$ cat src/rtl/lstm_window_feeder_if.sv
// Stream-in / result-out handshake bundle for lstm_window_feeder.
// The feeder sits on the slave side: it consumes samples and produces results.
interface lstm_window_feeder_if #(
    parameter int WIDTH = 18
);
    // sample stream towards the feeder
    logic             s_valid;
    logic             s_ready;
    logic [WIDTH-1:0] s_data;
    logic             s_last;
    // per-window result stream out of the feeder
    logic             m_valid;
    logic             m_ready;
    logic [WIDTH-1:0] m_c;
    logic [WIDTH-1:0] m_h;

    modport master (
        output s_valid, s_data, s_last, m_ready,
        input  s_ready, m_valid, m_c, m_h
    );

    modport slave (
        input  s_valid, s_data, s_last, m_ready,
        output s_ready, m_valid, m_c, m_h
    );
endinterface

$ cat src/rtl/lstm_window_feeder.sv
// Packs a Q6.11 sample stream into 4-step windows for lstm_4step_pipeline,
// carries c4/h4 back as c0/h0 for the next window and reports each window's
// (c4, h4) on a result handshake. Data passes through bit-exact.
module lstm_window_feeder #(
    parameter int WIDTH = 18,
    parameter int FRAC  = 11,
    parameter int LAT   = 4
) (
    input  logic                 clk,
    input  logic                 rst_n,
    lstm_window_feeder_if.slave  bus,
    input  logic                 clr_state,
    output logic [WIDTH-1:0]     x1,
    output logic [WIDTH-1:0]     x2,
    output logic [WIDTH-1:0]     x3,
    output logic [WIDTH-1:0]     x4,
    output logic [WIDTH-1:0]     c0,
    output logic [WIDTH-1:0]     h0,
    input  logic [WIDTH-1:0]     c4_in,
    input  logic [WIDTH-1:0]     h4_in,
    output logic                 busy
);

    // No LAUNCH state: the window is copied to x1..x4 on its closing edge.
    localparam logic [1:0] ST_FILL = 2'd0;
    localparam logic [1:0] ST_WAIT = 2'd1;
    localparam logic [1:0] ST_OUT  = 2'd2;

    // Last wait-count value; FRAC is descriptive only and enters with weight zero.
    localparam logic [7:0] WAIT_LAST = 8'(LAT - 1 + 0 * FRAC);

    logic [1:0]            state_q, state_d;
    logic [1:0]            cnt_q, cnt_d;
    logic [7:0]            wcnt_q, wcnt_d;
    logic [2:0][WIDTH-1:0] stage_q, stage_d;
    logic [3:0][WIDTH-1:0] x_q, x_d;
    logic [3:0][WIDTH-1:0] win_s;
    logic [WIDTH-1:0]      c0_q, c0_d, h0_q, h0_d;
    logic [WIDTH-1:0]      m_c_q, m_c_d, m_h_q, m_h_d;
    logic                  m_valid_q, m_valid_d;
    logic                  last_q, last_d;
    logic                  pend_q, pend_d;
    logic                  s_ready_q, s_ready_d;
    logic                  busy_q, busy_d;
    logic                  accept_s;

    assign accept_s = bus.s_valid && s_ready_q;

    // Window as it would look if the current sample closes it: earlier slots
    // from staging, the incoming sample at slot[count], zeros above it.
    always_comb begin
        win_s[0] = (cnt_q == 2'd0) ? bus.s_data : stage_q[0];
        if (cnt_q == 2'd1) begin
            win_s[1] = bus.s_data;
        end else if (cnt_q > 2'd1) begin
            win_s[1] = stage_q[1];
        end else begin
            win_s[1] = '0;
        end
        if (cnt_q == 2'd2) begin
            win_s[2] = bus.s_data;
        end else if (cnt_q > 2'd2) begin
            win_s[2] = stage_q[2];
        end else begin
            win_s[2] = '0;
        end
        win_s[3] = (cnt_q == 2'd3) ? bus.s_data : '0;
    end

    // Sequencer: fill the window, wait out the core latency, hold the result.
    always_comb begin
        state_d   = state_q;
        cnt_d     = cnt_q;
        wcnt_d    = wcnt_q;
        stage_d   = stage_q;
        x_d       = x_q;
        c0_d      = c0_q;
        h0_d      = h0_q;
        m_c_d     = m_c_q;
        m_h_d     = m_h_q;
        m_valid_d = m_valid_q;
        last_d    = last_q;
        pend_d    = pend_q;
        case (state_q)
            ST_FILL: begin
                if (clr_state) begin
                    c0_d = '0;
                    h0_d = '0;
                end else begin
                    c0_d = c0_q;
                    h0_d = h0_q;
                end
                if (accept_s) begin
                    if ((cnt_q == 2'd3) || bus.s_last) begin
                        x_d     = win_s;
                        stage_d = '0;
                        cnt_d   = 2'd0;
                        wcnt_d  = 8'd0;
                        last_d  = bus.s_last;
                        state_d = ST_WAIT;
                    end else begin
                        stage_d[cnt_q] = bus.s_data;
                        cnt_d          = cnt_q + 2'd1;
                    end
                end else begin
                    cnt_d = cnt_q;
                end
            end
            ST_WAIT: begin
                if (clr_state) begin
                    pend_d = 1'b1;
                end else begin
                    pend_d = pend_q;
                end
                if (wcnt_q == WAIT_LAST) begin
                    // capture edge: a clear arriving right now still applies
                    m_c_d     = c4_in;
                    m_h_d     = h4_in;
                    m_valid_d = 1'b1;
                    if (last_q || pend_q || clr_state) begin
                        c0_d = '0;
                        h0_d = '0;
                    end else begin
                        c0_d = c4_in;
                        h0_d = h4_in;
                    end
                    pend_d  = 1'b0;
                    state_d = ST_OUT;
                end else begin
                    wcnt_d = wcnt_q + 8'd1;
                end
            end
            ST_OUT: begin
                if (clr_state) begin
                    pend_d = 1'b1;
                end else begin
                    pend_d = pend_q;
                end
                if (m_valid_q && bus.m_ready) begin
                    m_valid_d = 1'b0;
                    cnt_d     = 2'd0;
                    state_d   = ST_FILL;
                end else begin
                    m_valid_d = m_valid_q;
                end
            end
            default: begin
                state_d = ST_FILL;
            end
        endcase
        s_ready_d = (state_d == ST_FILL);
        busy_d    = (state_d != ST_FILL);
    end

    // State and datapath registers with asynchronous clear.
    always_ff @(posedge clk or negedge rst_n) begin
        if (!rst_n) begin
            state_q   <= ST_FILL;
            cnt_q     <= 2'd0;
            wcnt_q    <= 8'd0;
            stage_q   <= '0;
            x_q       <= '0;
            c0_q      <= '0;
            h0_q      <= '0;
            m_c_q     <= '0;
            m_h_q     <= '0;
            m_valid_q <= 1'b0;
            last_q    <= 1'b0;
            pend_q    <= 1'b0;
            s_ready_q <= 1'b0;
            busy_q    <= 1'b0;
        end else begin
            state_q   <= state_d;
            cnt_q     <= cnt_d;
            wcnt_q    <= wcnt_d;
            stage_q   <= stage_d;
            x_q       <= x_d;
            c0_q      <= c0_d;
            h0_q      <= h0_d;
            m_c_q     <= m_c_d;
            m_h_q     <= m_h_d;
            m_valid_q <= m_valid_d;
            last_q    <= last_d;
            pend_q    <= pend_d;
            s_ready_q <= s_ready_d;
            busy_q    <= busy_d;
        end
    end

    assign x1          = x_q[0];
    assign x2          = x_q[1];
    assign x3          = x_q[2];
    assign x4          = x_q[3];
    assign c0          = c0_q;
    assign h0          = h0_q;
    assign bus.s_ready = s_ready_q;
    assign bus.m_valid = m_valid_q;
    assign bus.m_c     = m_c_q;
    assign bus.m_h     = m_h_q;
    assign busy        = busy_q;

endmodule

$ cat src/flat_wrapper.sv
// flat-port wrapper written by rule: the top's interface ports become plain ports
module lstm_window_feeder_flat 
#(
    parameter int WIDTH = 18,
    parameter int FRAC  = 11,
    parameter int LAT   = 4
)
  (clk, rst_n, clr_state, x1, x2, x3, x4, c0, h0, c4_in, h4_in, busy, bus_s_valid, bus_s_data, bus_s_last, bus_m_ready, bus_s_ready, bus_m_valid, bus_m_c, bus_m_h);
  lstm_window_feeder_if #(.WIDTH(WIDTH)) bus_i ();
  input  logic clk;
  input  logic rst_n;
  input  logic clr_state;
  output logic [WIDTH-1:0] x1;
  output logic [WIDTH-1:0] x2;
  output logic [WIDTH-1:0] x3;
  output logic [WIDTH-1:0] x4;
  output logic [WIDTH-1:0] c0;
  output logic [WIDTH-1:0] h0;
  input  logic [WIDTH-1:0] c4_in;
  input  logic [WIDTH-1:0] h4_in;
  output logic busy;
  input wire logic [$bits(bus_i.s_valid)-1:0] bus_s_valid;
  input wire logic [$bits(bus_i.s_data)-1:0] bus_s_data;
  input wire logic [$bits(bus_i.s_last)-1:0] bus_s_last;
  input wire logic [$bits(bus_i.m_ready)-1:0] bus_m_ready;
  output wire logic [$bits(bus_i.s_ready)-1:0] bus_s_ready;
  output wire logic [$bits(bus_i.m_valid)-1:0] bus_m_valid;
  output wire logic [$bits(bus_i.m_c)-1:0] bus_m_c;
  output wire logic [$bits(bus_i.m_h)-1:0] bus_m_h;
  assign bus_i.s_valid = bus_s_valid;
  assign bus_i.s_data = bus_s_data;
  assign bus_i.s_last = bus_s_last;
  assign bus_i.m_ready = bus_m_ready;
  assign bus_s_ready = bus_i.s_ready;
  assign bus_m_valid = bus_i.m_valid;
  assign bus_m_c = bus_i.m_c;
  assign bus_m_h = bus_i.m_h;
  lstm_window_feeder #(.WIDTH(WIDTH), .FRAC(FRAC), .LAT(LAT)) u_core (.clk(clk), .rst_n(rst_n), .bus(bus_i), .clr_state(clr_state), .x1(x1), .x2(x2), .x3(x3), .x4(x4), .c0(c0), .h0(h0), .c4_in(c4_in), .h4_in(h4_in), .busy(busy));
endmodule
$ cat config.mk
export PLATFORM = asap7
export DESIGN_NAME = lstm_window_feeder_flat
export DESIGN_NICKNAME = d
export VERILOG_FILES = /design/src/rtl/lstm_window_feeder_if.sv /design/src/rtl/lstm_window_feeder.sv /design/src/flat_wrapper.sv
export SDC_FILE = /design/constraint.sdc
export NUM_CORES = 1
export LEC_CHECK = 0
export BUFFER_PORTS_ARGS = -buffer_cell BUFx4_ASAP7_75t_R
export CORE_ASPECT_RATIO = 2
export CORE_MARGIN = 1
export CORE_UTILIZATION = 49
export CORNER = TC
export CTS_BUF_LIST = BUFx8_ASAP7_75t_R
export DETAILED_ROUTE_END_ITERATION = 7
export MAX_ROUTING_LAYER = M5
export PLACE_DENSITY = 0.81
export SYNTH_ARGS = -nofsm -noshare
export SYNTH_HDL_FRONTEND = slang
export SYNTH_SLANG_ARGS = --single-unit
$ cat constraint.sdc
# times in ps, capacitances in fF
create_clock -name clk -period 250 [get_ports clk]
set_input_delay 12.5 -clock clk [delete_from_list [all_inputs] [get_ports clk]]
set_output_delay 12.5 -clock clk [all_outputs]
set_load 3 [all_outputs]
==> results.py <==
metrics = {
    "clock_network": {
        "cts.sinks": 215,
        "cts-buffers-inserted": 23,
        "htreeDepth": 1,
        "clockBufferDepth": 3,
        "cts_tree": "done",
        "root_buffer": "BUFx8",
        "path_clk_slew_ps": 16,
        "clock_latency_ps": 82,
    },
    "routing": {
        "drt-initial-drc-count": 414,
        "vias": 12800,
        "totalWireLength_um": 4530,
        "wl_per_cell_um": 2.44,
        "antenna_left": 0,
        "drc": 0,
        "drtPass1Iterations": 4,
        "via_per_inst": 6.92,
    },
    "worst_setup_path": {
        "path_max_fanout": 17,
        "cp-end-kind": "register",
        "path_delay_family": "simple AND/OR/NAND/NOR gates",
        "critPathRequiredTime_ps": 312,
        "crit_path_frequent_cell": "AND5x2",
        "cp.buffers_inverters": 1,
        "path_cells": "AND5x2 -> AND5x2 -> AND4x2 -> BUFx6f -> AO32x2",
        "slowest_stage": "DFFASRHQNx1",
        "path_class": "reg -> reg",
        "critPathLaunchType": "register",
        "max_stage_delay_ps": 64,
        "cp.arrival_ps": 335,
    },
    "job": {
        "cap_violations": 0,
    },
    "timing": {
        "fin_setup_tns_ps": -1868,
        "finalSetupViolCount": 157,
        "tightest_slew_ps": 284,
        "relSlewSlack": 0.111,
        "max_freq_ghz": 3.67,
        "finalCritPeriodShare": 1.09,
        "setup_ws_ps": -22.8,
        "finalMaxSlewViolations": 0,
        "skew_ps": 4.87,
        "rsz0062_at_grt": "yes",
        "whs_ps": 3.10,
        "period_minus_slack_ps": 273,
        "hold_violations": 0,
    },
    "logic_synthesis": {
        "synth_area_leader_cell": "DFFASRHQNx1",
        "synth_cell_types": 35,
        "ys_top_cells_by_area": "DFFASRHQNx1, INVx1, AO21x1",
        "syn_avg_cell_area_um2": 0.147,
        "synthCells": 1034,
        "yosysWarnings": 1,
        "ys_ff_latch": 215,
        "synth.cell_area_um2": 152,
        "seq_area_frac_synth": 0.537,
        "synth_top_area_share": 0.537,
    },
    "floorplan": {
        "die_area_um2": 388,
        "rows": 91,
        "die_x_um": 14.4,
        "start_util": 0.499,
        "pin_count": 207,
        "dieHeight_um": 26.9,
        "coreArea_um2": 304,
    },
    "power_and_ir_drop": {
        "internal-power_mw": 3.08,
        "finalPower_mw": 5.05,
        "seqPwrFrac": 0.333,
        "clkPwrFrac": 0.141,
        "sw_frac_of_total": 0.391,
        "p_comb_frac": 0.526,
        "p_per_area_nw_per_um2": 23700,
        "power.switching_mw": 1.98,
        "ir_drop_mv": 7.00,
        "leakagePower_nw": 173,
    },
    "layout": {
        "final_cell_area_um2": 213,
        "insertedDiodeCount": 0,
        "layout_common_cells": "INVx1, DFFASRHQNx1, TIEHIx1, BUFx4, BUFx2",
        "final_core_util": 0.701,
        "syn_to_final_growth_pct": 40.3,
        "finalNetCount": 1726,
        "layout_commonest_cell": "INVx1",
        "drive_gt1_frac": 0.379,
        "stdcell_count": 1855,
    },
    "global_routing": {
        "grt_pass1_wl_um": 6600,
        "grt_max_degree": 55,
        "grt.total_usage": 0.175,
        "grt_pass1_vias": 11500,
        "grt_overflow": 0,
    },
    "placed_design": {
        "dp_hpwl_um": 2860,
        "post-place-ws_ps": -17.0,
        "port_buffers": 206,
        "dpl-instance-area_um2": 190,
        "dp_cells": 1636,
        "gp_congestion": 0.646,
    },
    "outcome": {
        "status": "finished with violations",
        "violations": "setup timing",
    },
    "hold_path": {
        "min_path_type": "in -> reg",
    },
}
==> final timing paths <==
check                           depth (start not counted)            endpoint        startpoint  slack (ps)
worst max-delay path                                    5       u_core.h0[13]  u_core.wcnt_q[7]         -23
worst min-delay path                                    5       u_core.x1[12]    bus_s_data[12]           3
worst max register to register                          5       u_core.h0[13]  u_core.wcnt_q[7]         -23
worst min register to register                          1        u_core.x3[8]      u_core.x3[8]          56
max in group asynchronous                               7        u_core.c0[7]             rst_n          73
min in group asynchronous                               6  u_core.stage_q[29]             rst_n          10
==> repair_timing <==
item / 4_1_cts / 5_1_grt
endpoints found under the setup margin: 148 / 171
pin swaps: 2 / 40
cloned: 3 / 10
setup buffers: 2 / 12
endpoints found under the hold margin: 340 / 0
hold buffers: 160 / 0
gates resized for setup: 18 / 55
==> cell usage after synthesis <==
master / count
AND2x2: 3
AND3x1: 2
AND4x1: 38
AND4x2: 1
AND5x1: 1
AND5x2: 2
AO21x1: 91
AO221x1: 1
AO32x1: 7
AO32x2: 30
AOI21x1: 36
AOI22x1: 1
BUFx2: 72
BUFx3: 8
BUFx6f: 3
DFFASRHQNx1: 215
INVx1: 214
INVx2: 1
MAJx2: 1
NAND2x1: 28
NAND3x1: 1
NOR2x1: 61
NOR3x1: 1
OA211x2: 1
OA21x2: 59
OA22x2: 19
OAI21x1: 61
OAI22x1: 1
OR2x2: 3
OR3x1: 7
OR4x1: 58
OR5x1: 2
TIEHIx1: 1
XNOR2x2: 3
XOR2x2: 1
==> logic make-up after synthesis <==
| family | synth area share |
|---|---|
| AO/OA/AOI/OAI | 0.220 |
| XOR/XNOR | 0.00423 |
| adder cells (fa/ha/maj) | 0.000865 |
| buffers and inverters | 0.104 |
| flip-flops | 0.537 |
| other | 0.000288 |
| AND/OR/NAND/NOR | 0.134 |
==> worst register-to-register path: cells and delay by family, from the launching register on <==
family	cells	stage delay [ps]
AOI/OAI and AO/OA	1	35
DFF	1	64
buffers and inverters	1	26
and+or+nand+nor	3	129
==> cell type report <==
cell class,count,area (um^2)
clock buffers,27,4.72
inverters,215,9.45
well taps,182,5.31
repair buffers,476,47.5
tie cells,215,9.40
multi-input cells,520,54.8
fillers,1272,90.9
flip-flops and latches,215,81.5
clock inverters,5,0.233
==> power by group through the flow <==
stage | registers, mW | clock network (mW) | logic (mW)
after floorplan | 1.66 | 0 | 1.68
after global placement | 1.69 | 0 | 2.39
after detailed placement | 1.69 | 0 | 2.41
after CTS | 1.67 | 0.711 | 2.50
after global routing | 1.70 | 0.744 | 2.74
final | 1.68 | 0.711 | 2.66
==> sequential cells by signal (all words and copies together) (netlist names) <==
register,flops
u_core.stage_q,54
u_core.bus.m_c,18
u_core.bus.m_h,18
u_core.c0,18
u_core.h0,18
u_core.x1,18
u_core.x2,18
u_core.x3,18
u_core.x4,18
u_core.wcnt_q,8
u_core.cnt_q,2
u_core.state_q,2
u_core.bus.m_valid,1
u_core.bus.s_ready,1
u_core.busy,1
u_core.last_q,1
u_core.pend_q,1
==> per-layer routing <==
layer / routed length, um / track usage
M2: 1270 / 0.262
M3: 2450 / 0.298
M4: 531 / 0.0281
M5: 290 / 0.0669
M6: 0 / -
M7: 0 / -
No activity file was read; power rests on OpenSTA's default activity.
